Note: the PDK is modified. The flow below ran on IHP SG13G2 with a modified .lib file, in which the cells' delays, pin capacitances and power were randomly rescaled. The results are therefore not those of the original IHP SG13G2. The other PDK files (.lef, .gds, wire RC) are unchanged.

File: config.mk
export PLATFORM = ihp-sg13g2
export DESIGN_NAME = uart_tx_fifo
export DESIGN_NICKNAME = d
export VERILOG_FILES = /design/src/rtl/uart_tx_fifo.sv
export SDC_FILE = /design/constraint.sdc
export NUM_CORES = 1
export LEC_CHECK = 0
export ABC_CLOCK_PERIOD_IN_PS = 3500
export BUFFER_PORTS_ARGS = -buffer_cell sg13g2_buf_4
export CAP_MARGIN = 25
export CORE_AREA = 17 17 222 225
export DETAILED_ROUTE_END_ITERATION = 6
export DIE_AREA = 0 0 239 242
export GPL_TIMING_DRIVEN = 0
export LIB_FILES = /design/modified/sg13g2_stdcell_typ_1p20V_25C.lib
export SYNTH_ARGS = -nofsm -noshare
export SYNTH_HDL_FRONTEND = slang
export SYNTH_SLANG_ARGS = --single-unit
File: constraint.sdc
create_clock -name clk_25mhz -period 3.5 [get_ports clk_25mhz]
set_clock_uncertainty 0.05 [all_clocks]
set_input_delay 0.525 -clock clk_25mhz [delete_from_list [all_inputs] [get_ports clk_25mhz]]
set_output_delay 0.525 -clock clk_25mhz [all_outputs]
set_load 0.1 [all_outputs]
File: src/rtl/uart_tx_fifo.sv
// UART transmitter fed by an internal FIFO; queued words are sent back-to-back on tx.
// Defining UART_TX_PARITY_EN adds a parity bit after the data bits.
module uart_tx_fifo #(
    parameter int CLK_HZ     = 25000000,
    parameter int BAUD       = 115200,
    parameter int DATA_BITS  = 8,
    parameter int STOP_BITS  = 1,
    parameter int FIFO_DEPTH = 16
) (
    input  logic                            clk_25mhz,
    input  logic                            resetn,
    input  logic [DATA_BITS-1:0]            data,
    input  logic                            wr_en,
    input  logic                            parity_odd,
    output logic                            full,
    output logic                            empty,
    output logic [$clog2(FIFO_DEPTH+1)-1:0] fifo_count,
    output logic                            overflow,
    output logic                            busy,
    output logic                            tx
);
    localparam int DIV = (CLK_HZ + BAUD / 2) / BAUD;
    localparam int PW  = $clog2(FIFO_DEPTH);
    localparam int CW  = $clog2(FIFO_DEPTH + 1);
    localparam int DW  = (DIV > 2) ? $clog2(DIV) : 1;
    localparam int BW  = $clog2(DATA_BITS);
`ifdef UART_TX_PARITY_EN
    localparam int EW  = DATA_BITS + 1;
`else
    localparam int EW  = DATA_BITS;
`endif

    generate
        if (DIV < 2) begin : g_bad_div
            $error("uart_tx_fifo: baud divisor must be at least 2");
        end
        if (DATA_BITS < 5 || DATA_BITS > 9) begin : g_bad_data_bits
            $error("uart_tx_fifo: DATA_BITS must be 5..9");
        end
        if (STOP_BITS < 1 || STOP_BITS > 2) begin : g_bad_stop_bits
            $error("uart_tx_fifo: STOP_BITS must be 1 or 2");
        end
        if (FIFO_DEPTH < 2 || (FIFO_DEPTH & (FIFO_DEPTH - 1)) != 0) begin : g_bad_depth
            $error("uart_tx_fifo: FIFO_DEPTH must be a power of 2, at least 2");
        end
    endgenerate

    typedef enum logic [2:0] {
        IDLE,
        START,
        DATA,
`ifdef UART_TX_PARITY_EN
        PARITY,
`endif
        STOP
    } state_t;

    state_t               state;
    logic [EW-1:0]        mem [FIFO_DEPTH];
    logic [PW-1:0]        wr_ptr;
    logic [PW-1:0]        rd_ptr;
    logic [EW-1:0]        wr_entry;
    logic [EW-1:0]        head;
    logic [DATA_BITS-1:0] shreg;
    logic [DW-1:0]        baud_cnt;
    logic [BW-1:0]        bit_cnt;
    logic                 stop_cnt;
    logic                 baud_done;
    logic                 pop;
    logic                 wr_accept;
`ifdef UART_TX_PARITY_EN
    logic                 par_bit;

    // Each entry carries its own parity sense so consecutive words can differ.
    assign wr_entry = {parity_odd, data};
`else
    logic                 unused_parity_odd;

    assign wr_entry          = data;
    assign unused_parity_odd = parity_odd;
`endif

    assign head      = mem[rd_ptr];
    assign empty     = (fifo_count == '0);
    assign full      = (fifo_count == CW'(FIFO_DEPTH));
    assign busy      = (state != IDLE) || !empty;
    assign baud_done = (baud_cnt == DW'(DIV - 1));
    assign pop       = !empty && ((state == IDLE) ||
                       (state == STOP && baud_done && stop_cnt == 1'(STOP_BITS - 1)));
    assign wr_accept = wr_en && (!full || pop);

    always_ff @(posedge clk_25mhz) begin
        if (wr_accept) begin
            mem[wr_ptr] <= wr_entry;
        end
    end

    always_ff @(posedge clk_25mhz or negedge resetn) begin
        if (!resetn) begin
            wr_ptr     <= '0;
            rd_ptr     <= '0;
            fifo_count <= '0;
            overflow   <= 1'b0;
        end else begin
            if (wr_accept) begin
                wr_ptr <= wr_ptr + PW'(1);
            end
            if (pop) begin
                rd_ptr <= rd_ptr + PW'(1);
            end
            if (wr_accept && !pop) begin
                fifo_count <= fifo_count + CW'(1);
            end else if (pop && !wr_accept) begin
                fifo_count <= fifo_count - CW'(1);
            end
            if (wr_en && !wr_accept) begin
                overflow <= 1'b1;
            end
        end
    end

    // A pop only happens from IDLE or at the end of the last stop bit, so it
    // is handled ahead of the per-state logic and always starts a new frame.
    always_ff @(posedge clk_25mhz or negedge resetn) begin
        if (!resetn) begin
            state    <= IDLE;
            tx       <= 1'b1;
            shreg    <= '0;
            baud_cnt <= '0;
            bit_cnt  <= '0;
            stop_cnt <= 1'b0;
`ifdef UART_TX_PARITY_EN
            par_bit  <= 1'b0;
`endif
        end else if (pop) begin
            state    <= START;
            tx       <= 1'b0;
            shreg    <= head[DATA_BITS-1:0];
            baud_cnt <= '0;
`ifdef UART_TX_PARITY_EN
            par_bit  <= ^head;
`endif
        end else begin
            case (state)
                IDLE: begin
                    tx       <= 1'b1;
                    baud_cnt <= '0;
                end
                START: begin
                    if (baud_done) begin
                        state    <= DATA;
                        tx       <= shreg[0];
                        baud_cnt <= '0;
                        bit_cnt  <= '0;
                    end else begin
                        baud_cnt <= baud_cnt + DW'(1);
                    end
                end
                DATA: begin
                    if (baud_done) begin
                        baud_cnt <= '0;
                        if (bit_cnt == BW'(DATA_BITS - 1)) begin
`ifdef UART_TX_PARITY_EN
                            state    <= PARITY;
                            tx       <= par_bit;
`else
                            state    <= STOP;
                            tx       <= 1'b1;
                            stop_cnt <= 1'b0;
`endif
                        end else begin
                            shreg   <= shreg >> 1;
                            tx      <= shreg[1];
                            bit_cnt <= bit_cnt + BW'(1);
                        end
                    end else begin
                        baud_cnt <= baud_cnt + DW'(1);
                    end
                end
`ifdef UART_TX_PARITY_EN
                PARITY: begin
                    if (baud_done) begin
                        state    <= STOP;
                        tx       <= 1'b1;
                        baud_cnt <= '0;
                        stop_cnt <= 1'b0;
                    end else begin
                        baud_cnt <= baud_cnt + DW'(1);
                    end
                end
`endif
                STOP: begin
                    if (baud_done) begin
                        baud_cnt <= '0;
                        if (stop_cnt == 1'(STOP_BITS - 1)) begin
                            state <= IDLE;
                            tx    <= 1'b1;
                        end else begin
                            stop_cnt <= stop_cnt + 1'b1;
                        end
                    end else begin
                        baud_cnt <= baud_cnt + DW'(1);
                    end
                end
                default: begin
                    state <= IDLE;
                    tx    <= 1'b1;
                end
            endcase
        end
    end
endmodule

File: ihp-sg13g2_excerpts/config.mk
# Some lines of ihp-sg13g2/config.mk
# The design's config.mk overrides what is set with ?=.
export DONT_USE_CELLS += \
sg13g2_lgcp_1 \
sg13g2_sighold \
sg13g2_slgcp_1 \
sg13g2_dfrbp_2
export IO_PLACER_V ?= Metal2
export IO_PLACER_H ?= Metal3
export MIN_ROUTING_LAYER    ?= Metal2
export MAX_ROUTING_LAYER    ?= Metal5
File: ihp-sg13g2_excerpts/tech.lef
# Some lines of ihp-sg13g2/lef/sg13g2_tech.lef
LAYER Metal2
  TYPE ROUTING ;
  DIRECTION VERTICAL ;
  PITCH 0.48 ;
  WIDTH 0.20 ;
END Metal2
LAYER Metal3
  TYPE ROUTING ;
  DIRECTION HORIZONTAL ;
  PITCH 0.42 ;
  WIDTH 0.20 ;
END Metal3
LAYER Metal4
  TYPE ROUTING ;
  DIRECTION VERTICAL ;
  PITCH 0.48 ;
  WIDTH 0.20 ;
END Metal4
LAYER Metal5
  TYPE ROUTING ;
  DIRECTION HORIZONTAL ;
  PITCH 0.42 ;
  WIDTH 0.20 ;
END Metal5
# Some lines of ihp-sg13g2/lef/sg13g2_stdcell.lef
SITE CoreSite
  CLASS CORE ;
  SIZE 0.48 BY 3.78 ;
END CoreSite
File: ihp-sg13g2_excerpts/setRC.tcl
# Some lines of ihp-sg13g2/setRC.tcl
# Resistance in kohm and capacitance in pF, per um of wire. Final timing uses extracted values instead.
set_layer_rc -layer Metal2 -resistance 2.53519E-03 -capacitance 1.69121E-04
set_layer_rc -layer Metal3 -resistance 1.54329E-03 -capacitance 1.82832E-04
set_layer_rc -layer Metal4 -resistance 6.31424E-04 -capacitance 1.66454E-04
set_layer_rc -layer Metal5 -resistance 6.84051E-04 -capacitance 8.57431E-05
set_wire_rc -signal -resistance 2.07259E-03 -capacitance 1.73072E-04
set_wire_rc -clock -resistance 2.48603E-03 -capacitance 1.44812E-04
File: ihp-sg13g2_excerpts/modified/cells.lib
/* modified .lib (not the original values) */
/* Excerpt of the modified library that the flow read. Cells: for some kinds of gate, the type with
   the most instances after synthesis of run 1. Some cells of the worst setup path after synthesis
   of run 1 are included. Delay tables are given for some arcs of that path, cut to the rows and
   columns near its slews and loads. The other tables are samples, cut to their first index points.
   Other cells, attributes and tables are omitted. */
/* /design/modified/sg13g2_stdcell_typ_1p20V_25C.lib (modified) */
library (sg13g2_stdcell_typ_1p20V_25C) {
  delay_model : table_lookup;
  capacitive_load_unit (1,pf);
  leakage_power_unit : "1pW";
  time_unit : "1ns";
  voltage_unit : "1V";
  input_threshold_pct_fall : 50;
  input_threshold_pct_rise : 50;
  nom_voltage : 1.2;
  output_threshold_pct_fall : 50;
  output_threshold_pct_rise : 50;
  slew_lower_threshold_pct_fall : 20;
  slew_lower_threshold_pct_rise : 20;
  slew_upper_threshold_pct_fall : 80;
  slew_upper_threshold_pct_rise : 80;
  power_lut_template (POWER_7x7ds1) {
    variable_1 : input_transition_time;
    variable_2 : total_output_net_capacitance;
  }
  lu_table_template (TIMING_DELAY_7x7ds1) {
    variable_1 : input_net_transition;
    variable_2 : total_output_net_capacitance;
  }
  power_lut_template (passive_POWER_7x1ds1) {
    variable_1 : input_transition_time;
  }
  cell (sg13g2_a221oi_1) {
    area : 14.5152;
    cell_leakage_power : 145.228;
    pin (Y) {
      direction : "output";
      function : "!((A1*A2)+(B1*B2)+C1)";
      timing () {
        related_pin : "A1";
        timing_sense : negative_unate;
        timing_type : combinational;
        cell_rise (TIMING_DELAY_7x7ds1) {
          index_1 ("0.0186, 0.0966");
          index_2 ("0.001, 0.0234");
          values ( \
            "0.144167, 0.414923", \
            "0.182435, 0.45603" \
          );
        }
      }
    }
    pin (A1) {
      direction : "input";
      capacitance : 0.00385652;
    }
    pin (A2) {
      direction : "input";
      capacitance : 0.00390321;
    }
    pin (B1) {
      direction : "input";
      capacitance : 0.00380189;
    }
    pin (B2) {
      direction : "input";
      capacitance : 0.00392677;
    }
    pin (C1) {
      direction : "input";
      capacitance : 0.00371267;
    }
  }
  cell (sg13g2_and2_1) {
    area : 9.072;
    cell_leakage_power : 101.831;
    pin (X) {
      direction : "output";
      function : "(A*B)";
      timing () {
        related_pin : "A";
        timing_sense : positive_unate;
        timing_type : combinational;
        cell_rise (TIMING_DELAY_7x7ds1) {
          index_1 ("0.0186, 0.0966");
          index_2 ("0.001, 0.0234");
          values ( \
            "0.079557, 0.162098", \
            "0.118185, 0.201894" \
          );
        }
      }
    }
    pin (A) {
      direction : "input";
      capacitance : 0.00289852;
    }
    pin (B) {
      direction : "input";
      capacitance : 0.00289118;
    }
  }
  cell (sg13g2_buf_1) {
    area : 7.2576;
    cell_leakage_power : 141.206;
    pin (X) {
      direction : "output";
      function : "A";
      internal_power () {
        related_pin : "A";
        rise_power (POWER_7x7ds1) {
          index_1 ("0.0186, 0.0966, 0.174");
          index_2 ("0.001, 0.0234, 0.039");
          values ( \
            "0.00560013, 0.00600193, 0.00599161", \
            "0.00533419, 0.00566353, 0.00573879", \
            "0.00537142, 0.00561302, 0.00562147" \
          );
        }
      }
    }
    pin (A) {
      direction : "input";
      capacitance : 0.0026708;
    }
  }
  cell (sg13g2_buf_4) {
    area : 14.5152;
    pin (X) {
      direction : "output";
      function : "A";
      timing () {
        related_pin : "A";
        timing_sense : positive_unate;
        timing_type : combinational;
        cell_fall (TIMING_DELAY_7x7ds1) {
          index_1 ("0.174, 0.3294, 0.6408");
          index_2 ("0.001, 0.0936, 0.156");
          values ( \
            "0.179316, 0.276222, 0.327397", \
            "0.229887, 0.333769, 0.385121", \
            "0.296711, 0.414033, 0.466756" \
          );
        }
      }
    }
    pin (A) {
      direction : "input";
      capacitance : 0.00436854;
    }
  }
  cell (sg13g2_dfrbpq_1) {
    area : 48.9888;
    cell_leakage_power : 607.514;
    pin (Q) {
      direction : "output";
      function : "IQ";
      timing () {
        related_pin : "CLK";
        timing_sense : non_unate;
        timing_type : rising_edge;
        cell_fall (TIMING_DELAY_7x7ds1) {
          index_1 ("0.0186, 0.0966");
          index_2 ("0.0648, 0.108, 0.18");
          values ( \
            "0.291833, 0.384559, 0.538789", \
            "0.32854, 0.42112, 0.575797" \
          );
        }
      }
    }
    pin (CLK) {
      direction : "input";
      capacitance : 0.00246502;
      internal_power () {
        rise_power (passive_POWER_7x1ds1) {
          index_1 ("0.0186, 0.0966");
          values ( \
            "0.00905838, 0.00874161" \
          );
        }
      }
    }
    pin (D) {
      direction : "input";
      capacitance : 0.00126346;
    }
    pin (RESET_B) {
      direction : "input";
      capacitance : 0.00452713;
    }
    ff (IQ,IQN) {
      clear : "RESET_B'";
      clocked_on : "CLK";
      next_state : "D";
    }
  }
  cell (sg13g2_inv_1) {
    area : 5.4432;
    cell_leakage_power : 60.4831;
    pin (Y) {
      direction : "output";
      function : "!(A)";
      timing () {
        related_pin : "A";
        timing_sense : negative_unate;
        timing_type : combinational;
        cell_rise (TIMING_DELAY_7x7ds1) {
          index_1 ("0.0186, 0.0966, 0.174");
          index_2 ("0.001, 0.0234, 0.039");
          values ( \
            "0.0322866, 0.133288, 0.201175", \
            "0.0625384, 0.199985, 0.270577", \
            "0.0776511, 0.252817, 0.331642" \
          );
        }
      }
    }
    pin (A) {
      direction : "input";
      capacitance : 0.00361299;
    }
  }
  cell (sg13g2_mux2_1) {
    area : 18.144;
    cell_leakage_power : 320.241;
    pin (X) {
      direction : "output";
      function : "(!S*A0)+(S*A1)";
      timing () {
        related_pin : "A0";
        timing_sense : positive_unate;
        timing_type : combinational;
        cell_rise (TIMING_DELAY_7x7ds1) {
          index_1 ("0.0186, 0.0966, 0.174");
          index_2 ("0.001, 0.0234, 0.039");
          values ( \
            "0.126753, 0.240055, 0.311273", \
            "0.18373, 0.297566, 0.368939", \
            "0.222503, 0.337772, 0.409374" \
          );
        }
      }
      internal_power () {
        related_pin : "S";
        rise_power (POWER_7x7ds1) {
          index_1 ("0.0186, 0.0966");
          index_2 ("0.001, 0.0234, 0.039");
          values ( \
            "0.00553683, 0.005769, 0.00578577", \
            "0.00548111, 0.00570151, 0.00573713" \
          );
        }
      }
    }
    pin (A0) {
      direction : "input";
      capacitance : 0.0025303;
    }
    pin (A1) {
      direction : "input";
      capacitance : 0.002625;
    }
    pin (S) {
      direction : "input";
      capacitance : 0.00459578;
    }
  }
  cell (sg13g2_nand2_1) {
    area : 7.2576;
    pin (Y) {
      direction : "output";
      function : "!(A*B)";
      timing () {
        related_pin : "A";
        timing_sense : negative_unate;
        timing_type : combinational;
        cell_fall (TIMING_DELAY_7x7ds1) {
          index_1 ("0.6408, 1.263, 2.5074");
          index_2 ("0.0648, 0.108, 0.18");
          values ( \
            "0.847453, 1.14418, 1.59104", \
            "1.12901, 1.49569, 2.01524", \
            "1.52726, 2.01163, 2.66864" \
          );
        }
      }
    }
    pin (A) {
      direction : "input";
      capacitance : 0.00320338;
    }
    pin (B) {
      direction : "input";
      capacitance : 0.00330571;
    }
  }
  cell (sg13g2_nand4_1) {
    area : 10.8864;
    cell_leakage_power : 128.201;
    pin (Y) {
      direction : "output";
      function : "!(A*B*C*D)";
    }
    pin (A) {
      direction : "input";
      capacitance : 0.00318684;
    }
    pin (B) {
      direction : "input";
      capacitance : 0.00334148;
    }
    pin (C) {
      direction : "input";
      capacitance : 0.00336227;
    }
    pin (D) {
      direction : "input";
      capacitance : 0.00332927;
    }
  }
  cell (sg13g2_nor2_1) {
    area : 7.2576;
    cell_leakage_power : 75.4604;
    pin (Y) {
      direction : "output";
      function : "!(A+B)";
      timing () {
        related_pin : "B";
        timing_sense : negative_unate;
        timing_type : combinational;
        cell_rise (TIMING_DELAY_7x7ds1) {
          index_1 ("0.0186, 0.0966");
          index_2 ("0.0648, 0.108, 0.18, 0.3");
          values ( \
            "0.369627, 0.595539, 0.971643, 1.59883", \
            "0.402364, 0.628656, 1.0052, 1.63256" \
          );
        }
      }
    }
    pin (A) {
      direction : "input";
      capacitance : 0.0035576;
    }
    pin (B) {
      direction : "input";
      capacitance : 0.0034153;
    }
  }
  cell (sg13g2_o21ai_1) {
    area : 9.072;
    cell_leakage_power : 88.648;
    pin (Y) {
      direction : "output";
      function : "!((A1+A2)*B1)";
      timing () {
        related_pin : "A1";
        timing_sense : negative_unate;
        timing_type : combinational;
        cell_rise (TIMING_DELAY_7x7ds1) {
          index_1 ("0.0186, 0.0966");
          index_2 ("0.001, 0.0234, 0.039");
          values ( \
            "0.0848887, 0.284006, 0.42035", \
            "0.121092, 0.325161, 0.461863" \
          );
        }
      }
    }
    pin (A1) {
      direction : "input";
      capacitance : 0.00407958;
    }
    pin (A2) {
      direction : "input";
      capacitance : 0.00404213;
    }
    pin (B1) {
      direction : "input";
      capacitance : 0.00388365;
    }
  }
  cell (sg13g2_or3_1) {
    area : 12.7008;
    cell_leakage_power : 126.8;
    pin (X) {
      direction : "output";
      function : "(A+B+C)";
    }
    pin (A) {
      direction : "input";
      capacitance : 0.00329467;
    }
    pin (B) {
      direction : "input";
      capacitance : 0.00321009;
    }
    pin (C) {
      direction : "input";
      capacitance : 0.00305191;
    }
  }
  cell (sg13g2_or4_1) {
    area : 14.5152;
    pin (X) {
      direction : "output";
      function : "(A+B+C+D)";
      timing () {
        related_pin : "B";
        timing_sense : positive_unate;
        timing_type : combinational;
        cell_fall (TIMING_DELAY_7x7ds1) {
          index_1 ("0.0186, 0.0966");
          index_2 ("0.001, 0.0234");
          values ( \
            "0.266548, 0.394339", \
            "0.305541, 0.433563" \
          );
        }
      }
    }
    pin (A) {
      direction : "input";
      capacitance : 0.00328657;
    }
    pin (B) {
      direction : "input";
      capacitance : 0.00317138;
    }
    pin (C) {
      direction : "input";
      capacitance : 0.00312978;
    }
    pin (D) {
      direction : "input";
      capacitance : 0.00302551;
    }
  }
  cell (sg13g2_tiehi) {
    area : 7.2576;
    cell_leakage_power : 87.6798;
    pin (L_HI) {
      direction : "output";
      function : "1";
    }
  }
  cell (sg13g2_xnor2_1) {
    area : 14.5152;
    cell_leakage_power : 183.081;
    pin (Y) {
      direction : "output";
      function : "!(A^B)";
      timing () {
        related_pin : "A";
        timing_sense : non_unate;
        timing_type : combinational;
        cell_rise (TIMING_DELAY_7x7ds1) {
          index_1 ("0.0186, 0.0966");
          index_2 ("0.001, 0.0234");
          values ( \
            "0.0527642, 0.180823", \
            "0.0794797, 0.212026" \
          );
        }
      }
    }
    pin (A) {
      direction : "input";
      capacitance : 0.00528448;
    }
    pin (B) {
      direction : "input";
      capacitance : 0.00478301;
    }
  }
}
Results with the modified .lib:
======== Cells and area after synthesis of run 1, for the excerpt's cell types ========
instances and area
  library cell      number  area (sq um)
  dfrbpq_1          164     8034.2
  mux2_1            146     2649.0
  buf_1             35      254.0
  nand4_1           22      239.5
  nor2_1            21      152.4
  buf_4             19      275.8
  o21ai_1           18      163.3
  inv_1             16      87.1
  xnor2_1           14      203.2
  a221oi_1          13      188.7
  nand2_1           13      94.3
  and2_1            7       63.5
  or3_1             2       25.4
  or4_1             1       14.5
  tiehi             1       7.3
  other types (16)  105     1997.7
  all cells         597     14449.9

======== Worst setup path after synthesis of run 1, arc by arc ========
No wires, ideal clock.
start of the path
  path type ............................... reg-to-output
  launch clock arrival .................... 0.0000 ns
arcs
  library cell  arc       edge in and out  slew at the input (ns)  load (pF)  arc delay (ns)  output arrival (ns)
  dfrbpq_1      CLK -> Q  rise -> fall     0.0000                  0.1042     0.3676          0.3676
  buf_4         A -> X    fall -> fall     0.3102                  0.0256     0.2510          0.6186
  or4_1         B -> X    fall -> fall     0.0664                  0.0026     0.2998          0.9184
  buf_1         A -> X    fall -> fall     0.0670                  0.0170     0.1628          1.0813
  nor2_1        B -> Y    fall -> rise     0.0889                  0.1093     0.6323          1.7136
  nand2_1       A -> Y    rise -> fall     0.8204                  0.1000     1.1870          2.9006
at the end point
  data arrival time ....................... 2.9006 ns
  data required time ...................... 2.9250 ns
  setup slack ............................. 0.0244 ns

Results with the modified .lib:
==> impl_metrics.toml, run 1 <==
[drt]
wirelength_um = 25000
drc = 0
drt-wirelength-per-cell_um = 30.4
antenna_left = 0
vias = 5055
dr.pass1.iters = 5
drt-initial-drc-count = 239
vias_per_cell = 6.13

[place]
port_buffers = 11
dp_cells = 771
hpwlAfterDp_um = 17400
gp_congestion = 0.446
dp_slack_ns = 0.434

[yosys]
ys_warn_count = 1
yosysUniqueCellTypes = 31
ys_seq_area_share_pct = 55.6
avgSynthCellArea_um2 = 24.2
synth_ff_type = "dfrbpq_1"
netlist_area_um2 = 14400
synth_top_cell_area_share_pct = 55.6
synth.top_cells.by_area = "dfrbpq_1 (56%), mux2_1 (18%), mux4_1 (8.7%), buf_4 (1.9%), buf_1 (1.8%)"
synth-seq-cells = 164
netlist_instances = 597
synth_top_cell_by_area = "dfrbpq_1"

[clock_tree]
cts_setup_buffers = 0
cts_max_path_buffers = 3
clk_pin_slew_ns = 0.04
numCtsBuffers = 49
tritoncts = "built"
htree_num_levels = 5
clockRootBuffer = "buf_8"
clock_sinks = 164
clock_latency_ns = 0.62
cts-resized-gates = 0
cts_hold_buf = 0

[timing]
fin_crit_sh_pct = 88.8
setup_viol = 0
report.final.slew_viol_count = 0
hold_viol = 0
fin_tns_setup_ns = 0
fin_ws_ns = 0.393
final.min_clock_period_ns = 3.11
fmax_mhz = 322
slew_headroom_pct = 70.2
tightest_slew_ns = 0.748
rsz0062_at_grt = "false"
drv_fanout = 1

[layout]
drive_gt1_share_pct = 11.2
final_cell_mix = "dfrbpq_1 (164), mux2_1 (146), tiehi (128)"
final_common_cell = "dfrbpq_1"
finalCoreUtilization_pct = 41.5
syn2layout_area_growth_pct = 19.9
antennaDiodeCount = 0
fin_cells = 824
nNetsFinal = 834

[power_and_ir_drop]
power_switching_mw = 1.68
power.total_mw = 6.79
p_leak_nw = 2420
p_int_mw = 5.11
powerDensity_nw_per_um2 = 392
clockPowerShare_pct = 29.4
ir_drop_v = 0.00418
p_sw_share_pct = 24.7
power_frac_comb_pct = 21.9
seq_power_share_pct = 48.7

[hold_path]
hold_class = "reg2reg"

[worst_setup_path]
worstPathMaxFanout = 8
crit_arrival_ns = 3.51
path_class = "reg2reg"
critPathRequiredTime_ns = 3.91
start_kind = "flip-flop"
endpoint_kind = "flip-flop"

[global_route]
grt_pass1_wl_um = 38500
grt-ovfl-total = 0
grt_max_degree = 17
grt_pass1_vias = 5369
grt_util_all_layers_pct = 5.94
antenna_found_initial = 0

[floorplan]
die_w_um = 239
start_util_pct = 34.6
die_area_um2 = 57800
rows = 54
taps = 0
die_h_um = 242
io_pins = 22
core_um2 = 41700

[status]
violations = "max-fanout violations"
status = "complete, but fails checks"

[flow_run]
drv_cap = 0
worst max-delay path: stages (launching register included):
cell and delay (ns):
dfrbpq_1 0.18, buf_2 0.13, buf_1 0.44, buf_2 0.36
buf_1 0.65, mux4_1 0.62, mux2_1 0.30, nor3_1 0.13
a221oi_1 0.08
state kept, by name (all words and copies together), names as in the netlist:
name	count
wr_ptr	4
shreg	8
state	2
overflow	1
mem	128
fifo_count	5
bit_cnt	3
baud_cnt	8
rd_ptr	4
tx	1
layer usage:
metal	wire, um	share of wire, %	track usage, %
Metal4	579	2.3	0
Metal5	16	0.064	0
Metal3	11800	47	9.97
Metal2	12600	50	14.3
stage by stage:
| step | instance area [um^2] | hold WS, ns |
|---|---|---|
| final | 17300 | 0.262 |
| after global routing | 17300 | 0.238 |
| after CTS | 17300 | 0.253 |
| after detailed placement | 15800 | 0.254 |
| after global placement | 15500 | 0.250 |
| after floorplan | 15400 | 0.231 |
path summary, 6_finish.rpt:
| kind | from | endpoint | slack (ns) | cells past startpoint |
|---|---|---|---|---|
| worst max-delay path | rd_ptr[0] | shreg[3] | 0.39 | 8 |
| worst max register to register | rd_ptr[0] | shreg[3] | 0.39 | 8 |
| max in group asynchronous | resetn | fifo_count[2] | 2.28 | 4 |
| worst min register to register | wr_ptr[1] | wr_ptr[1] | 0.26 | 1 |
| worst min-delay path | wr_ptr[1] | wr_ptr[1] | 0.26 | 1 |
| min in group asynchronous | resetn | tx | 0.64 | 3 |
cell families after synthesis:
family	count (synthesis)	synth area share [%]
AOI/OAI and AO/OA	40	3.00
other	1	0.0502
muxes	179	27.0
DFF	164	55.6
buffers and inverters	81	5.16
xor gates and xnor gates	19	1.91
and+or+nand+nor	113	7.25
final cells by class:
| cell class | count | area [um^2] |
|---|---|---|
| plain buffers | 65 | 659 |
| tie cells | 128 | 929 |
| clock buffers | 53 | 1530 |
| fillers | 2426 | 24400 |
| multi-input cells | 351 | 5660 |
| inverters | 16 | 87.1 |
| repair buffers | 47 | 421 |
| flip-flops and latches | 164 | 8030 |
power by group through the flow:
stage          clock [mW]  sequential (mW)  combinational [mW]
2_1_floorplan           0             3.32                1.05
3_3_place_gp            0             3.33                1.42
3_5_place_dp            0             3.34                1.48
4_1_cts              2.02             3.32                1.50
5_1_grt              2.11             3.38                1.63
6_report             2.00             3.31                1.48
synthesized netlist by cell type (2+ instances only):
| library cell | number |
|---|---|
| a221oi_1 | 13 |
| o21ai_1 | 18 |
| xor2_1 | 5 |
| buf_4 | 19 |
| dfrbpq_1 | 164 |
| inv_1 | 16 |
| buf_8 | 2 |
| nor4_1 | 3 |
| and2_1 | 7 |
| nor2_1 | 21 |
| nand4_1 | 22 |
| mux2_1 | 146 |
| and3_1 | 2 |
| nor3_1 | 11 |
| mux4_1 | 33 |
| nand3_1 | 8 |
| nand2b_1 | 9 |
| nand2_1 | 13 |
| xnor2_1 | 14 |
| and4_1 | 2 |
| buf_2 | 9 |
| or3_1 | 2 |
| a21oi_1 | 9 |
| nor2b_1 | 8 |
| buf_1 | 35 |
Power figures use the tool's default switching activity.
==> inputs of run 2 (changes only) <==
--- a/config.mk
+++ b/config.mk
@@ -13,6 +13,7 @@
 export DIE_AREA = 0 0 239 242
 export GPL_TIMING_DRIVEN = 0
 export LIB_FILES = /design/modified/sg13g2_stdcell_typ_1p20V_25C.lib
+export PLACE_DENSITY = 0.51
 export SYNTH_ARGS = -nofsm -noshare
 export SYNTH_HDL_FRONTEND = slang
 export SYNTH_SLANG_ARGS = --single-unit
Results with the modified .lib:
==> run 2 against run 1 <==
  * The flow still finishes with violations (max-fanout violations)
  * Power increased by 0.49%
  * First-iteration DRC count decreased by 8.4%
  * Die area unchanged
  * Wire length increased by 8.3%
  * Sequential power about the same
  * Cell area about the same
  * Combinational power increased by 3%
  * Sequential cell count unchanged
  * Count of clock-buffer cells in the layout unchanged
  * Sequential share of layout area about the same
  * Largest cell class unchanged
==> impl_metrics.toml, run 2 (synthesized netlist as in run 1, its figures left out) <==
[timing]
final.min_clock_period_ns = 3.16
fin_ws_ns = 0.340
report.final.slew_viol_count = 0
fin_tns_setup_ns = 0
drv_fanout = 1
fin_crit_sh_pct = 90.3
setup_viol = 0
whs_ns = 0.269
tightest_slew_ns = 0.773
slew_headroom_pct = 69.2
fmax_mhz = 316
hold_viol = 0
rsz0062_at_grt = "false"

[worst_setup_path]
critPathRequiredTime_ns = 3.90
path_class = "reg2reg"
worstPathMaxFanout = 8
endpoint_kind = "flip-flop"
crit_arrival_ns = 3.56
start_kind = "flip-flop"
critical_path.reg2reg.startpoint = "rd_ptr[0]"
ff2ff_setup_slack_ns = 0.34
startpoint = "rd_ptr[0]"

[global_route]
grt_max_degree = 17
grt_pass1_vias = 5467
antenna_found_initial = 0
grt_pass1_wl_um = 41300
grt_util_all_layers_pct = 6.45
grt-ovfl-total = 0

[place]
port_buffers = 11
gp_congestion = 0.445
dp_slack_ns = 0.309
hpwlAfterDp_um = 19600
post_dp_cell_area_um2 = 15800
dp_cells = 772

[hold_path]
min-delay-start = "wr_ptr[1]"
hold_class = "reg2reg"

[layout]
max_flop_register = "mem"
num-fill-cells = 2440
largest_reg_flops = 128
final_cell_mix = "dfrbpq_1 (164), mux2_1 (146), tiehi (128)"
finalCoreUtilization_pct = 41.5
syn2layout_area_growth_pct = 20.0
antennaDiodeCount = 0
drive_gt1_share_pct = 11.2
fin_cells = 825
reg_top3 = "mem (128), baud_cnt (8), shreg (8)"
nNetsFinal = 835
final_common_cell = "dfrbpq_1"
fin_area_um2 = 17300

[drt]
wirelength_um = 27100
vias = 5065
drt-wirelength-per-cell_um = 32.8
drc = 0
drt-initial-drc-count = 219
vias_per_cell = 6.14
dr.pass1.iters = 4
antenna_left = 0

[clock_tree]
clock_latency_ns = 0.62
clk_pin_slew_ns = 0.04
clockRootBuffer = "buf_8"
cts-resized-gates = 0
cts_hold_buf = 0
clock_sinks = 164
htree_num_levels = 5
numCtsBuffers = 49
cts_max_path_buffers = 3
tritoncts = "built"
cts_setup_buffers = 0

[power_and_ir_drop]
ir_drop_v = 0.00378
powerDensity_nw_per_um2 = 394
p_leak_nw = 2420
power.total_mw = 6.83

[floorplan]
taps = 0
rows = 54
start_util_pct = 34.6
die_w_um = 239
io_pins = 22
core_um2 = 41700
die_area_um2 = 57800
die_h_um = 242

[flow_run]
drv_cap = 0

[status]
status = "complete, but fails checks"
violations = "max-fanout violations"
run 2: final cells by class:
cell class	instances	area (um^2)	area share (%)
sequential	164	8030	46.4
multi-input combinational	351	5660	32.7
clock buffer	53	1530	8.85
tie	128	929	5.36
buffer	65	659	3.80
timing repair buffer	48	428	2.47
inverter	16	87.1	0.502
run 2: power by group:
group | switching [mW] | internal, mW | total [mW]
Sequential | 0.296 | 3.02 | 3.32
Combinational | 0.792 | 0.734 | 1.53
Clock | 0.623 | 1.35 | 1.98
run 2: worst max-delay path, stage by stage (launching register included):
cell and delay (ns):
dfrbpq_1 0.17, buf_2 0.12, buf_1 0.44, buf_2 0.38, buf_1 0.67, mux4_1 0.64
mux2_1 0.30, nor3_1 0.13, a221oi_1 0.09
run 2: worst paths after layout:
kind | to | cells after the start
worst max-delay path | shreg[4] | 8
worst min-delay path | wr_ptr[1] | 1
worst max register to register | shreg[4] | 8
worst min register to register | wr_ptr[1] | 1
max in group asynchronous | baud_cnt[3] | 5
min in group asynchronous | shreg[7] | 2
run 2: layer usage:
metal	track usage (%)	routed length [um]
Metal2	15.9	14100
Metal3	10.5	12300
Metal4	0.0306	705
Metal5	0	0
==> inputs of run 3 (changes only) <==
--- a/config.mk
+++ b/config.mk
@@ -8,12 +8,12 @@
 export ABC_CLOCK_PERIOD_IN_PS = 3500
 export BUFFER_PORTS_ARGS = -buffer_cell sg13g2_buf_4
 export CAP_MARGIN = 25
-export CORE_AREA = 17 17 222 225
+export CORE_AREA = 17 17 174 177
 export DETAILED_ROUTE_END_ITERATION = 6
-export DIE_AREA = 0 0 239 242
+export DIE_AREA = 0 0 191 194
 export GPL_TIMING_DRIVEN = 0
 export LIB_FILES = /design/modified/sg13g2_stdcell_typ_1p20V_25C.lib
-export PLACE_DENSITY = 0.51
+export PLACE_DENSITY = 0.79
 export SYNTH_ARGS = -nofsm -noshare
 export SYNTH_HDL_FRONTEND = slang
 export SYNTH_SLANG_ARGS = --single-unit
Results with the modified .lib:
==> run 3 against run 2 <==
  * The run still ends with max-fanout violations unresolved
  * Hold slack lost 0.19 ns
  * Combinational power about the same
  * Global-route usage grew 3.2 points
  * Core utilization rose by 30 points
  * Count of clock-buffer cells in the layout unchanged
  * Via count is 3.5% higher
  * Clock power about the same
  * Die area is 36% lower
  * Wire length is 5.1% lower
  * Cell area barely moved
==> impl_metrics.toml, run 3 (synthesized netlist as in run 1, its figures left out) <==
[clock_tree]
cts_hold_buf = 0
clockRootBuffer = "buf_8"
clock_latency_ns = 0.61
cts_setup_buffers = 0
clock_sinks = 164
clk_pin_slew_ns = 0.04
htree_num_levels = 5
tritoncts = "built"
cts_max_path_buffers = 3
numCtsBuffers = 49
cts-resized-gates = 0

[layout]
multi_input_area_um2 = 5660
reg_top3 = "mem (128), baud_cnt (8), shreg (8)"
antennaDiodeCount = 0
fin_area_um2 = 17300
ff_latch_area_um2 = 8030
max_flop_register = "mem"
final_common_cell = "dfrbpq_1"
final_cell_mix = "dfrbpq_1 (164), mux2_1 (146), tiehi (128)"
drive_gt1_share_pct = 11.2
finalCoreUtilization_pct = 71.4
syn2layout_area_growth_pct = 19.9
nNetsFinal = 833
num-fill-cells = 948
largest_reg_flops = 128

[worst_setup_path]
max_stage_delay_ns = 0.65
endpoint_kind = "flip-flop"
cp.buffers_inverters = 4
critPathRequiredTime_ns = 3.91
crit_family = "buffers and inverters"
worstPathMaxFanout = 8
crit_arrival_ns = 3.44
critical_path.reg2reg.startpoint = "rd_ptr[0]"
startpoint = "rd_ptr[0]"
critPathSlowestCell = "buf_1"
start_kind = "flip-flop"
path_class = "reg2reg"
crit_chain = "buf_2, buf_1, buf_2, buf_1, mux4_1, mux2_1, nor3_1, a221oi_1"

[timing]
fin_tns_setup_ns = 0
setup_viol = 0
fmax_mhz = 330
slew_headroom_pct = 70.7
rsz0062_at_grt = "false"
final.min_clock_period_ns = 3.03
report.final.slew_viol_count = 0
hold_viol = 0
tightest_slew_ns = 0.735
fin_crit_sh_pct = 86.6
drv_fanout = 1

[floorplan]
start_util_pct = 59.6
die_area_um2 = 37100
io_pins = 22
taps = 0
core_um2 = 24300
die_h_um = 194
rows = 41
die_w_um = 191

[flow_run]
drv_cap = 0

[drt]
wirelength_um = 25700
antenna_left = 0
vias_per_cell = 6.37
drt-wirelength-per-cell_um = 31.3
vias = 5241
drt-initial-drc-count = 312
drc = 0
dr.pass1.iters = 4

[global_route]
grt-ovfl-total = 0
grt_max_degree = 17
antenna_found_initial = 0
grt_util_all_layers_pct = 9.67
grt_pass1_wl_um = 39900
grt_pass1_vias = 5533

[hold_path]
hold_class = "in2async"

[place]
post_dp_cell_area_um2 = 15800
hpwlAfterDp_um = 18100
port_buffers = 11
gp_congestion = 0.453

[power_and_ir_drop]
ir_drop_v = 0.00612
powerDensity_nw_per_um2 = 395
p_leak_nw = 808

[status]
status = "complete, but fails checks"
violations = "max-fanout violations"
==> run 3: worst register-to-register path, stage delays in order, from the launching register on <==
cell      delay (ns)
dfrbpq_1        0.18
buf_2           0.13
buf_1           0.41
buf_2           0.36
buf_1           0.65
mux4_1          0.63
mux2_1          0.27
nor3_1          0.11
a221oi_1        0.09
==> run 3: final timing paths <==
path / end / slack [ns] / cells past startpoint
max: shreg[3] / 0.47 / 8
min: fifo_count[3] / 0.08 / 1
max reg2reg: shreg[3] / 0.47 / 8
min reg2reg: wr_ptr[3] / 0.28 / 1
max in group asynchronous: bit_cnt[0] / 2.13 / 4
min in group clk_25mhz: wr_ptr[3] / 0.28 / 1
==> run 3: power by group <==
| part | total (mW) | switching, mW | internal [mW] |
|---|---|---|---|
| Combinational | 1.52 | 0.792 | 0.732 |
| Clock | 1.99 | 0.633 | 1.36 |
| Sequential | 3.33 | 0.308 | 3.02 |
==> run 3: area by class of cell <==
class | instances | area share [%]
plain buffers | 65 | 3.80
clock buffers | 53 | 8.85
inverters | 16 | 0.503
multi-input cells | 351 | 32.7
flip-flops and latches | 164 | 46.4
tie cells | 128 | 5.36
repair buffers | 46 | 2.39
==> run 3: metal layers <==
| layer | track usage [%] | up-vias | wire length [um] |
|---|---|---|---|
| Metal1 | - | 2650 | - |
| Metal2 | 25.1 | 2442 | 13800 |
| Metal3 | 14.6 | 149 | 10900 |
| Metal4 | 0.293 | 0 | 999 |
| Metal5 | 0 | - | 0 |
==> run 3: per-stage QoR <==
stage / instances / worst slack [ns] / total power, mW / hold slack [ns]
4_1_cts: 823 / 0.458 / 6.86 / 0.0600
3_5_place_dp: 770 / 0.481 / 4.86 / 0.261
3_3_place_gp: 735 / 1.10 / 4.71 / 0.251
5_1_grt: 823 / 0.298 / 7.14 / 0.0392
6_report: 823 / 0.470 / 6.84 / 0.0822
2_1_floorplan: 724 / 0.0244 / 4.37 / 0.231
